<file path="src/rtl/sd_ppln_pkg.sv">
`default_nettype none
// ============================================================================
// Module      : sd_ppln_pkg
// Description : Shared defaults and helpers for the sd_pipeline_delay_rstn
//               register pipeline and its stage cell.
// Revision    : 1.0 - initial release
// ============================================================================
package sd_ppln_pkg;

    localparam int SD_PPLN_DEF_WIDTH   = 32;
    localparam int SD_PPLN_DEF_LATENCY = 4;

    localparam int SD_PPLN_MAX_WIDTH   = 1024;
    localparam int SD_PPLN_MAX_LATENCY = 16;

    // A stage can take a new beat when it is empty or its content moves on.
    function automatic logic stage_rdy(input logic v, input logic next_rdy);
        return ~v | next_rdy;
    endfunction

endpackage : sd_ppln_pkg
`default_nettype wire

</file>
<file path="src/rtl/sd_ppln_stage.sv">
`default_nettype none
// ============================================================================
// Module      : sd_ppln_stage
// Description : One valid/data register of the delay pipeline with
//               combinational ready chaining. Define SD_PPLN_DATA_RESET_EN to
//               clear the data register on reset.
// Revision    : 1.0 - initial release
// ============================================================================
module sd_ppln_stage
    import sd_ppln_pkg::*;
#(
    parameter int WIDTH = SD_PPLN_DEF_WIDTH
) (
    input  logic             clk,
    input  logic             rstn,
    input  logic             i_gated,
    input  logic             i_prev_v,
    input  logic [WIDTH-1:0] i_prev_data,
    input  logic             i_next_rdy,
    output logic             o_v,
    output logic [WIDTH-1:0] o_data,
    output logic             o_rdy
);

    logic             r_v;
    logic [WIDTH-1:0] r_data;
    logic             w_en;

    assign o_rdy  = stage_rdy(r_v, i_next_rdy);
    assign w_en   = o_rdy & ~i_gated;
    assign o_v    = r_v;
    assign o_data = r_data;

    // Reset is checked first so it wins over the clock-gate freeze.
    always_ff @(posedge clk) begin
        if (!rstn) begin
            r_v <= 1'b0;
        end else if (w_en) begin
            r_v <= i_prev_v;
        end
    end

`ifdef SD_PPLN_DATA_RESET_EN
    always_ff @(posedge clk) begin
        if (!rstn) begin
            r_data <= '0;
        end else if (w_en) begin
            r_data <= i_prev_data;
        end
    end
`else
    always_ff @(posedge clk) begin
        if (w_en) begin
            r_data <= i_prev_data;
        end
    end
`endif

endmodule : sd_ppln_stage
`default_nettype wire

</file>
<file path="src/rtl/sd_pipeline_delay_rstn.sv">
`default_nettype none
// ============================================================================
// Module      : sd_pipeline_delay_rstn
// Description : Fixed-latency srdy/drdy delay pipeline with bubble collapsing
//               and a clock-gate freeze. Optional macro SD_PPLN_DATA_RESET_EN
//               resets the data registers to zero.
// Revision    : 1.0 - initial release
// ============================================================================
module sd_pipeline_delay_rstn
    import sd_ppln_pkg::*;
#(
    parameter int width   = SD_PPLN_DEF_WIDTH,
    parameter int latency = SD_PPLN_DEF_LATENCY
) (
    input  logic             clk,
    input  logic             rstn,
    input  logic             cfg_is_clk_gated,
    input  logic             in_srdy,
    output logic             in_drdy,
    input  logic [width-1:0] in_data,
    output logic             out_srdy,
    input  logic             out_drdy,
    output logic [width-1:0] out_data
);

    if (latency == 0) begin : g_wire
        assign out_srdy = in_srdy & ~cfg_is_clk_gated;
        assign in_drdy  = out_drdy & ~cfg_is_clk_gated;
        assign out_data = in_data;

        logic w_unused;
        assign w_unused = &{1'b0, clk, rstn};
    end else begin : g_pipe
        // Index 0 is the upstream side, index latency the downstream side.
        logic [latency:0]            w_vc;
        logic [latency:0]            w_rc;
        logic [latency:0][width-1:0] w_dc;

        assign w_vc[0]       = in_srdy;
        assign w_dc[0]       = in_data;
        assign w_rc[latency] = out_drdy;

        for (genvar i = 0; i < latency; i++) begin : g_stage
            sd_ppln_stage #(
                .WIDTH (width)
            ) u_stage (
                .clk         (clk),
                .rstn        (rstn),
                .i_gated     (cfg_is_clk_gated),
                .i_prev_v    (w_vc[i]),
                .i_prev_data (w_dc[i]),
                .i_next_rdy  (w_rc[i+1]),
                .o_v         (w_vc[i+1]),
                .o_data      (w_dc[i+1]),
                .o_rdy       (w_rc[i])
            );
        end

        assign in_drdy  = w_rc[0] & ~cfg_is_clk_gated;
        assign out_srdy = w_vc[latency] & ~cfg_is_clk_gated;
        assign out_data = w_dc[latency];
    end

endmodule : sd_pipeline_delay_rstn
`default_nettype wire

</file>
<file path="config.mk">
export PLATFORM = asap7
export DESIGN_NAME = sd_pipeline_delay_rstn
export DESIGN_NICKNAME = d
export VERILOG_FILES = /design/src/rtl/sd_ppln_pkg.sv /design/src/rtl/sd_ppln_stage.sv /design/src/rtl/sd_pipeline_delay_rstn.sv
export SDC_FILE = /design/constraint.sdc
export NUM_CORES = 1
export LEC_CHECK = 0
export ABC_AREA = 0
export BUFFER_PORTS_ARGS = -buffer_cell BUFx2_ASAP7_75t_R
export CORE_UTILIZATION = 30
export CORNER = WC
export CTS_BUF_LIST = BUFx4_ASAP7_75t_R BUFx8_ASAP7_75t_R
export CTS_CLUSTER_DIAMETER = 8
export DETAILED_ROUTE_END_ITERATION = 8
export PLACE_DENSITY = 0.52
export SYNTH_ARGS = -nofsm -noshare
export SYNTH_HDL_FRONTEND = slang
export SYNTH_SLANG_ARGS = --single-unit
</file>
<file path="constraint.sdc">
# times in ps, capacitances in fF
create_clock -name clk -period 390 [get_ports clk]
set_input_delay 39 -clock clk [delete_from_list [all_inputs] [get_ports clk]]
set_output_delay 39 -clock clk [all_outputs]
set_load 0.5 [all_outputs]
</file>
After elaboration in Yosys (flattened, before gate mapping)
Cells that the tools add are included.
- output and inout port bits: 34
- word-level logic and storage cells: 22
- register bits: 132
- input port bits: 37
- bitwise logic cells: 14
- operators with widths (operator ; number):
    1-bit bitwise AND ; 5
    1-bit NOT ; 5
    1-bit OR ; 4

Logic depth before layout (Yosys ltp)
Gate-level depths: netlist (run 1).
- depth in word-level cells: 6
- mapped depth: 5
- gate-level depth less buffers: 3

Cells and area by module
A second synthesis (run 1) with hierarchy kept.
- cell total of the unflattened synthesis: 591
- area, all modules: 76.341 um^2
- by module, submodules not included (module ; sequential area each (um^2) ; cells each ; instances ; area each (um^2)):
    sd_ppln_stage ; 9.623 ; 147 ; 4 ; 18.998
    sd_pipeline_delay_rstn ; 0.000 ; 3 ; 1 ; 0.350

Worst setup path after synthesis (run 1)
Ideal clock, no wire load.
- kind: flip-flop to flip-flop
- from: register g_pipe.g_stage[3].u_stage.r_v
- to: register g_pipe.g_stage[0].u_stage.r_data[19]
- buffers on the path: 2
- setup time: 28.7 ps
- period minus slack after synthesis: 331.2 ps
- arrival: 302.4 ps
- data required time: 361.3 ps
- path slack: 58.8 ps
- stages on the path, launching flop included: 6
- path through: DFFHQNx1 > OR5x1 > BUFx6f > BUFx3 > AOI21x1 > AO21x1
- cells in the longest elaborated chain, start to end: 6
- ends and longest elaborated chain (item ; line ; text):
    from (decl) ; sd_ppln_stage.sv:25 ; logic r_v;
    from (signal assigned) ; sd_ppln_stage.sv:39 ; r_v <= i_prev_v;
    1-bit NOT ; sd_ppln_pkg.sv:18 ; return ~v | next_rdy;
    1-bit OR (4 in a row) ; sd_ppln_pkg.sv:18 ;
    1-bit bitwise AND ; sd_ppln_stage.sv:30 ; assign w_en = o_rdy & ~i_gated;
    to (signal assigned) ; sd_ppln_stage.sv:54 ; r_data <= i_prev_data;
    to (decl) ; sd_ppln_stage.sv:26 ; logic [WIDTH-1:0] r_data;
No other way between the ends.
A chain may end at the register's enable or synchronous reset.

Worst setup path after layout (run 1)
- from: register g_pipe.g_stage[0].u_stage.r_v
- to: output port in_drdy
- cells in the longest elaborated chain, start to end: 3
- ends and longest elaborated chain (item ; line ; text):
    from (decl) ; sd_ppln_stage.sv:25 ;
    from (signal assigned) ; sd_ppln_stage.sv:39 ;
    1-bit NOT ; sd_ppln_pkg.sv:18 ;
    1-bit OR ; sd_ppln_pkg.sv:18 ;
    1-bit bitwise AND ; sd_pipeline_delay_rstn.sv:59 ; assign in_drdy = w_rc[0] & ~cfg_is_clk_gated;
    to (decl) ; sd_pipeline_delay_rstn.sv:19 ; output logic in_drdy,
No other way between the ends.

==> results.md, run 1 <==
* Die Area at 306 sq um
* Yosys cell types at 19
* Max Fanout on Critical Path at 2
* Wirelength, routed at 1.24 mm
* Compound-Gate Fraction of Synth Area at 30.0%
* ANT cells at 0
* Psw at 193 uW
* Seq/Total Area, Yosys at 53.4%
* Die Height at 17.5 um
* Final HPWL DP at 889 um
* Core area at 238 sq um
* Worst EP required at 351 ps
* Via count at 4,453
* Final Hold Fails at 0
* Die W at 17.5 um
* Yosys top cell area share at 53.4%
* Final Slew Violations at 0
* Synthesized Nets at 522
* XOR/XNOR share of the synthesized area at 0%
* Mapped Avg Cell Area at 0.149 sq um
* First-pass GRT wire length at 2.09 mm
* Filler Cells Inserted at 1,141
* CTS Buf Count at 17
* Initial Util at 30.4%
* Area of the multi-input gates at 28.7 sq um
* Startpoint types: register
* Post-synthesis adder-cell area fraction at 0%
* Worst IR drop on VDD at 2.40 mV
* Gate power share at 13.3%
* All-Layer GR Usage at 5.21%
* Cell Int Power at 562 uW
* DR pass1 iterations at 4
* Largest net degree at the start of global routing at 40
* Row count at 57
* Max cap viols at 0
* Post-route setup TNS at 0 ps
* Layout area overhead at 23.2%
* Power share of the sequential group at 52.1%
* Clock slew at reported path FFs at 24 ps
* Setup CP Type: reg -> out
* Via density at 5.91
* CP Capture Type: output pin
* Clk root buf: BUFx4
* Initial DRC Count at 75
* Worst Tran Pin Value at 146 ps
* Achievable clock frequency at 2.57 GHz
* Clock group share of total power at 34.6%
* Endpoints failing setup at 0
* Final antenna-violating net count at 0
* Grt total ovfl at 0
* P_leak at 0.994 uW
* Yosys Warn Count at 1
* Post-route setup slack at 1.17 ps
* Critical Path AT at 350 ps
* Synthesized area at 72.1 sq um
* Status: finished, final reports clean
* Clk_skew at 7.14 ps
* Setup WS pre-CTS at 38.3 ps
* Hold WS at 7.63 ps
* Post-route DRC at 0
* Clock Latency Late Sink at 112 ps
* Num ports at 71
* Sw Ratio at 25.5%
* Synth Register Bits at 132
* Post-Synthesis Cells at 485
* Commonest cells after routing, fill and taps aside: BUFx2, DFFHQNx1, AOI21x1
* Nets at 663
* Final period util at 99.7%
* CTS max path bufs at 2
* Vias in the first global route at 4,312
* Cell area power density at 8510 nW/um^2
* FF+latch area at 38.5 sq um
* GPL Wtd Cong at 0.511
* Most common cell after layout, fill and taps aside: BUFx2
* Largest area contributor in the netlist: DFFHQNx1
* Main combinational cell family by area after synthesis: compound AO/OA/AOI/OAI gates
* Worst min path class: in -> reg
* Port buffer count at 70
* Simple-Gate Fraction of Synth Area at 9.48%
* TritonCTS Sinks at 132
* Finished Core Util at 37.4%
* H-tree depth at 4
* Crit path time final at 389 ps
* Worst slew margin at 54.5%
* Drt wl/cell at 1.64 um
* Unrepaired setup endpoints after global routing: true
* CTS tree: done
* Share of layout cells above drive strength 1 at 36.3%
* Top post-synthesis cells by area: DFFHQNx1, AOI21x1, AND3x1
[worst max-delay path, cell delays in order (launching register included)]
cell and delay [ps]:
DFFHQNx1 82, OR5x1 85, AND2x6 45, BUFx6f 26
[Yosys cell counts]
| cell type | n |
|---|---|
| OA21x2 | 34 |
| AND3x1 | 64 |
| OR3x1 | 1 |
| BUFx12f | 1 |
| OR2x2 | 1 |
| BUFx2 | 28 |
| DFFHQNx1 | 132 |
| AO221x1 | 1 |
| AO32x1 | 1 |
| AOI21x1 | 129 |
| INVx1 | 37 |
| BUFx3 | 9 |
| AND2x4 | 1 |
| BUFx6f | 3 |
| OR5x1 | 1 |
| OR4x1 | 1 |
| NOR2x1 | 6 |
| AO21x1 | 33 |
| NAND2x1 | 2 |
[sequential cells by signal, summed over array words and instances, names as in the netlist]
| name | count |
|---|---|
| g_pipe.g_stage.u_stage.o_data | 128 |
| g_pipe.g_stage.u_stage.o_v | 4 |
[per-layer routing]
| metal | routed length (um) | GRT usage [%] |
|---|---|---|
| M4 | 66 | 1.86 |
| M5 | 41 | 1.81 |
| M3 | 530 | 9.07 |
| M7 | 0 | 0 |
| M2 | 596 | 13.0 |
| M6 | 0 | 0 |
[timing repair]
item,in CTS,in global routing
pin swaps,1,0
setup buffers,7,0
endpoints found under the setup margin,1,40
gates cloned,1,0
hold buffers,69,0
gates resized for setup,4,4
hold endpoints to repair,36,0
[worst paths after layout]
| path | startpoint | cells past startpoint | to | slack (ps) |
|---|---|---|---|---|
| setup / recovery | g_pipe.g_stage[0].u_stage.o_v | 3 | in_drdy | 1 |
| hold / removal | out_drdy | 4 | g_pipe.g_stage[3].u_stage.o_v | 8 |
| setup reg to reg | g_pipe.g_stage[3].u_stage.o_v | 6 | g_pipe.g_stage[2].u_stage.o_data[9] | 17 |
| hold reg to reg | g_pipe.g_stage[2].u_stage.o_data[8] | 1 | g_pipe.g_stage[3].u_stage.o_data[8] | 73 |
[stage by stage]
stage | std cells | instance area (sq um) | power (uW)
finish | 753 | 88.9 | 756
global route | 753 | 88.9 | 781
CTS | 753 | 88.7 | 762
detailed placement | 644 | 78.6 | 496
global placement | 644 | 78.6 | 494
floorplan | 485 | 72.1 | 470
[power by group through the flow]
stage | clock (uW) | sequential (uW) | combinational [uW]
2_1_floorplan | 0 | 400 | 70.2
6_report | 262 | 394 | 101
4_1_cts | 265 | 395 | 102
3_3_place_gp | 0 | 404 | 90.9
3_5_place_dp | 0 | 404 | 91.9
5_1_grt | 276 | 397 | 108
[cell families after synthesis]
group,count (synthesis)
buf+inv,78
flops,132
simple gates,77
compound gates,198
[area by class of cell]
class                           count  share of cell area (%)
Multi-Input combinational cell    276                    32.3
Inverter                           37                    1.87
Sequential cell                   132                    43.3
Clock buffer                       20                    3.77
Tap cell                          114                    3.74
Timing Repair Buffer              162                    13.9
Clock inverter                     12                    1.10
Note: power is estimated with default switching activity, not from simulation.
==> run 2, diff against run 1 <==
--- a/config.mk
+++ b/config.mk
@@ -7,6 +7,7 @@
 export LEC_CHECK = 0
 export ABC_AREA = 0
 export BUFFER_PORTS_ARGS = -buffer_cell BUFx2_ASAP7_75t_R
+export CORE_MARGIN = 0.75
 export CORE_UTILIZATION = 30
 export CORNER = WC
 export CTS_BUF_LIST = BUFx4_ASAP7_75t_R BUFx8_ASAP7_75t_R
==> results.md, run 2 (synthesis results as in run 1) <==
* FF+latch area at 38.5 sq um
* Sw Ratio at 23.1%
* Power share of the sequential group at 50.7%
* ANT cells at 0
* Clk root buf: BUFx4
* Startpoint types: register
* DR pass1 iterations at 3
* Clock slew at reported path FFs at 22 ps
* Gate power share at 12.9%
* Largest net degree at the start of global routing at 40
* P_leak at 0.995 uW
* Area of the multi-input gates at 28.7 sq um
* Core area at 239 sq um
* Unrepaired setup endpoints after global routing: true
* Hold WS at 5.97 ps
* First-pass GRT wire length at 2.08 mm
* Post-route DRC at 0
* Endpoints failing setup at 0
* Clk_skew at 6.61 ps
* GPL Wtd Cong at 0.500
* Worst slew margin at 51.9%
* Max Fanout on Critical Path at 2
* Wirelength, routed at 1.24 mm
* Final HPWL DP at 894 um
* CTS max path bufs at 2
* CTS Buf Count at 17
* Filler Cells Inserted at 1,196
* Most common cell after layout, fill and taps aside: BUFx2
* Worst EP required at 351 ps
* Via density at 6.07
* Layout area overhead at 23.4%
* Worst min path class: in -> reg
* Max reg flops at 128
* Setup CP Type: reg -> out
* H-tree depth at 4
* CTS tree: done
* Num ports at 71
* CP Capture Type: output pin
* Final Hold Fails at 0
* Final antenna-violating net count at 0
* Achievable clock frequency at 2.57 GHz
* Status: finished, final reports clean
* Worst Tran Pin Value at 154 ps
* Total power at 778 uW
* Die W at 17.0 um
* Initial Util at 30.2%
* Clock Latency Late Sink at 113 ps
* Final period util at 99.7%
* Die Area at 289 sq um
* Final instance area at 89.0 sq um
* Crit path time final at 389 ps
* Initial DRC Count at 102
* Commonest cells after routing, fill and taps aside: BUFx2, DFFHQNx1, AOI21x1
* Clock group share of total power at 36.3%
* Grt total ovfl at 0
* Psw at 179 uW
* TritonCTS Sinks at 132
* Vias in the first global route at 4,371
* Nets at 662
* Via count at 4,563
* Row count at 57
* Critical Path AT at 350 ps
* Cell Int Power at 597 uW
* Cell area power density at 8740 nW/um^2
* Final Slew Violations at 0
* Worst IR drop on VDD at 2.37 mV
* Drt wl/cell at 1.65 um
* Share of layout cells above drive strength 1 at 36.2%
* Port buffer count at 70
* All-Layer GR Usage at 5.56%
* Die Height at 17.0 um
* Max cap viols at 0
* Placed Area at 78.5 sq um
[run 2: area by class of cell]
class,count,area share (%)
repair buffers,161,13.6
flip-flops and latches,132,43.2
multi-input cells,276,32.2
clock inverters,3,0.213
inverters,37,1.87
clock buffers,29,5.13
well taps,114,3.73
[run 2: final timing paths]
path | slack (ps) | to | from | cells past startpoint
worst min register to register | 76 | g_pipe.g_stage[3].u_stage.o_data[4] | g_pipe.g_stage[2].u_stage.o_data[4] | 1
worst max-delay path | 1 | in_drdy | g_pipe.g_stage[2].u_stage.o_v | 3
worst min-delay path | 6 | g_pipe.g_stage[3].u_stage.o_v | out_drdy | 4
worst max register to register | 18 | g_pipe.g_stage[0].u_stage.o_data[8] | g_pipe.g_stage[2].u_stage.o_v | 5
[run 2: power groups by stage]
stage	Sequential, uW	Combinational, uW	Clock (uW)
global placement	404	90.6	0
detailed placement	404	91.8	0
floorplan	400	70.2	0
global route	398	108	295
finish	394	101	283
CTS	395	102	286
[run 2: critical path, stage by stage (launching register included)]
cell,delay [ps]
DFFHQNx1,81
OR5x1,87
AND2x6,44
BUFx6f,25
[run 2: through the flow]
step | setup WS, ps | setup TNS, ps | utilization (%) | std cells
final | 1.06 | 0 | 37.3 | 752
after global routing | -12.9 | -12.9 | 37.3 | 752
after CTS | -0.230 | -0.230 | 37.3 | 751
after detailed placement | 19.9 | 0 | 32.9 | 644
after global placement | 29.2 | 0 | 32.9 | 644
after floorplan | 58.8 | 0 | - | 485
[run 2: metal layers]
metal / global-route usage [%] / routed length, um
M5: 1.99 / 44
M6: 0 / 0
M2: 13.5 / 579
M4: 2.15 / 72
M3: 9.81 / 546
M7: 0 / 0
[run 2: what timing repair did]
action / in CTS / in global routing
pin swaps: 1 / 1
cloned: 1 / 0
gates resized for setup: 3 / 4
endpoints found under the hold margin: 36 / 0
hold buffers: 68 / 0
setup buffers: 6 / 1
endpoints found under the setup margin: 1 / 40
==> run 3, diff against run 2 <==
==> constraint.sdc (replaced) <==
# times in ps, capacitances in fF
create_clock -name clk -period 400 [get_ports clk]
set_input_delay 40 -clock clk [delete_from_list [all_inputs] [get_ports clk]]
set_output_delay 40 -clock clk [all_outputs]
set_load 0.5 [all_outputs]
==> results.md, run 3 (synthesis results as in run 1) <==
* Clk_skew at 6.81 ps
* Clock Latency Late Sink at 113 ps
* GPL Wtd Cong at 0.512
* Worst min path class: in -> reg
* R2r setup slk at 12 ps
* CP peak stage delay at 99 ps
* Finished Core Util at 37.0%
* Wirelength, routed at 1.24 mm
* Die Height at 17.0 um
* Final antenna-violating net count at 0
* ANT cells at 0
* Failing checks: negative setup slack
* Hold path start: out_drdy
* Post-route setup slack at -2.95 ps
* Family with the most delay on the worst path: simple AND/OR/NAND/NOR gates
* Worst Tran Pin Value at 146 ps
* Max reg flops at 128
* CP Capture Type: output pin
* Critical path buffer and inverter count at 1
* Drt wl/cell at 1.66 um
* Final HPWL DP at 880 um
* Crit-path cells: OR5x1 -> AND2x6 -> BUFx6f
* Nets at 657
* CTS max path bufs at 2
* Crit path from: g_pipe.g_stage[2].u_stage.o_v
* Initial Util at 30.2%
* Die Area at 289 sq um
* Reg-to-Reg Start: g_pipe.g_stage[2].u_stage.o_v
* Clk root buf: BUFx4
* TritonCTS Sinks at 132
* Vias in the first global route at 4,256
* Final Slew Violations at 0
* Layout Cells excl Fill at 745
* Worst setup path end: in_drdy
* CTS Buf Count at 17
* Largest net degree at the start of global routing at 40
* Final period util at 101%
* Reg2reg end: g_pipe.g_stage[0].u_stage.o_data[7]
* Layout area overhead at 22.3%
* Unrepaired setup endpoints after global routing: true
* Length of routed M3 wiring at 531 um
* Via density at 5.98
* Setup CP Type: reg -> out
* Clock slew at reported path FFs at 22 ps
* First-pass GRT wire length at 2.04 mm
* WL M4 at 62 um
* All-Layer GR Usage at 5.49%
* Grt total ovfl at 0
* Final Hold Fails at 0
* Via count at 4,456
* Share of layout cells above drive strength 1 at 35.5%
* Achievable clock frequency at 2.48 GHz
* Max Fanout on Critical Path at 5
* CTS tree: done
* P_leak at 0.979 uW
* Reg2reg path depth at 5
* H-tree depth at 4
* Endpoints failing setup at 1
* Worst EP required at 360 ps
* Post-route setup TNS at -2.95 ps
* DR pass1 iterations at 3
* Placed cells at 642
* Post-route DRC at 0
* Status: complete, but fails checks
* Crit path time final at 403 ps
* Cell area power density at 8400 nW/um^2
* M2 wire length at 598 um
* Critical Path AT at 363 ps
* Row count at 57
* Commonest cells after routing, fill and taps aside: BUFx2, DFFHQNx1, AOI21x1
* Port buffer count at 70
* Startpoint types: register
* Worst slew margin at 54.3%
* Num ports at 71
* Core area at 239 sq um
* Initial DRC Count at 129
* Slowest library cell on the worst path: DFFHQNx1
* Worst IR drop on VDD at 2.09 mV
* Max cap viols at 0
* Die W at 17.0 um
* Most common cell after layout, fill and taps aside: BUFx2
* Stages on worst setup path at 3
run 3: cell count changes in the layout (fill, tap and decap cells not counted):
cell | previous run | this run
BUFx8 | 22 | 21
BUFx5 | 1 | 3
INVx2 | 2 | 5
BUFx2 | 150 | 148
INVx3 | 1 | 0
BUFx4 | 7 | 4
BUFx6f | 3 | 2
BUFx3 | 6 | 2
run 3: stage by stage:
| stage | cell area [sq um] | hold slack (ps) | worst slack (ps) | total power (uW) |
|---|---|---|---|---|
| global route | 88.3 | 1.40 | -16.5 | 766 |
| finish | 88.3 | 7.01 | -2.95 | 741 |
| detailed placement | 78.4 | 77.3 | 33.3 | 483 |
| global placement | 78.4 | 77.0 | 37.6 | 482 |
| floorplan | 72.1 | 45.0 | 68.8 | 458 |
| CTS | 88.2 | 4.86 | -8.84 | 747 |
run 3: routing by layer:
layer	track usage [%]	up-vias	part of all wire (%)
M6	0	0	0
M7	0	-	0
M2	13.7	2324	48
M3	9.45	154	43
M1	-	1929	-
M5	1.98	0	3.5
M4	2.15	49	5.0
run 3: cell type report:
cell class | count | area [sq um]
fillers | 1177 | 150
flip-flops and latches | 132 | 38.5
multi-input cells | 276 | 28.7
repair buffers | 156 | 11.7
clock buffers | 25 | 4.08
well taps | 114 | 3.32
inverters | 37 | 1.66
clock inverters | 5 | 0.292
run 3: worst reg2reg max path, stage by stage, from the launching register on:
cell and delay [ps]:
DFFHQNx1 99, OR5x1 81, BUFx2 47, BUFx4f 67
AOI21x1 41, AO21x1 31
run 3: how the worst min path moves through the flow:
stage	slack, ps	end	depth (start not counted)
floorplan	45	g_pipe.g_stage[2].u_stage.o_v	1
global placement	77	g_pipe.g_stage[1].u_stage.o_data[22]	1
detailed placement	77	g_pipe.g_stage[1].u_stage.o_data[25]	1
CTS	5	g_pipe.g_stage[3].u_stage.o_v	4
global route	1	g_pipe.g_stage[3].u_stage.o_v	4
finish	7	g_pipe.g_stage[3].u_stage.o_v	4
run 3: what timing repair did:
| item | CTS | global route |
|---|---|---|
| gates cloned | 1 | 0 |
| gates resized for setup | 3 | 2 |
| hold buffers | 69 | 0 |
| pin swaps | 1 | 1 |
| setup endpoints to repair | 1 | 33 |
| setup buffers | 3 | 0 |
| hold endpoints to repair | 36 | 0 |
run 3: power breakdown:
part / internal (uW) / switching [uW]
registers: 356 / 27.9
logic: 55.0 / 41.9
clock network: 155 / 104
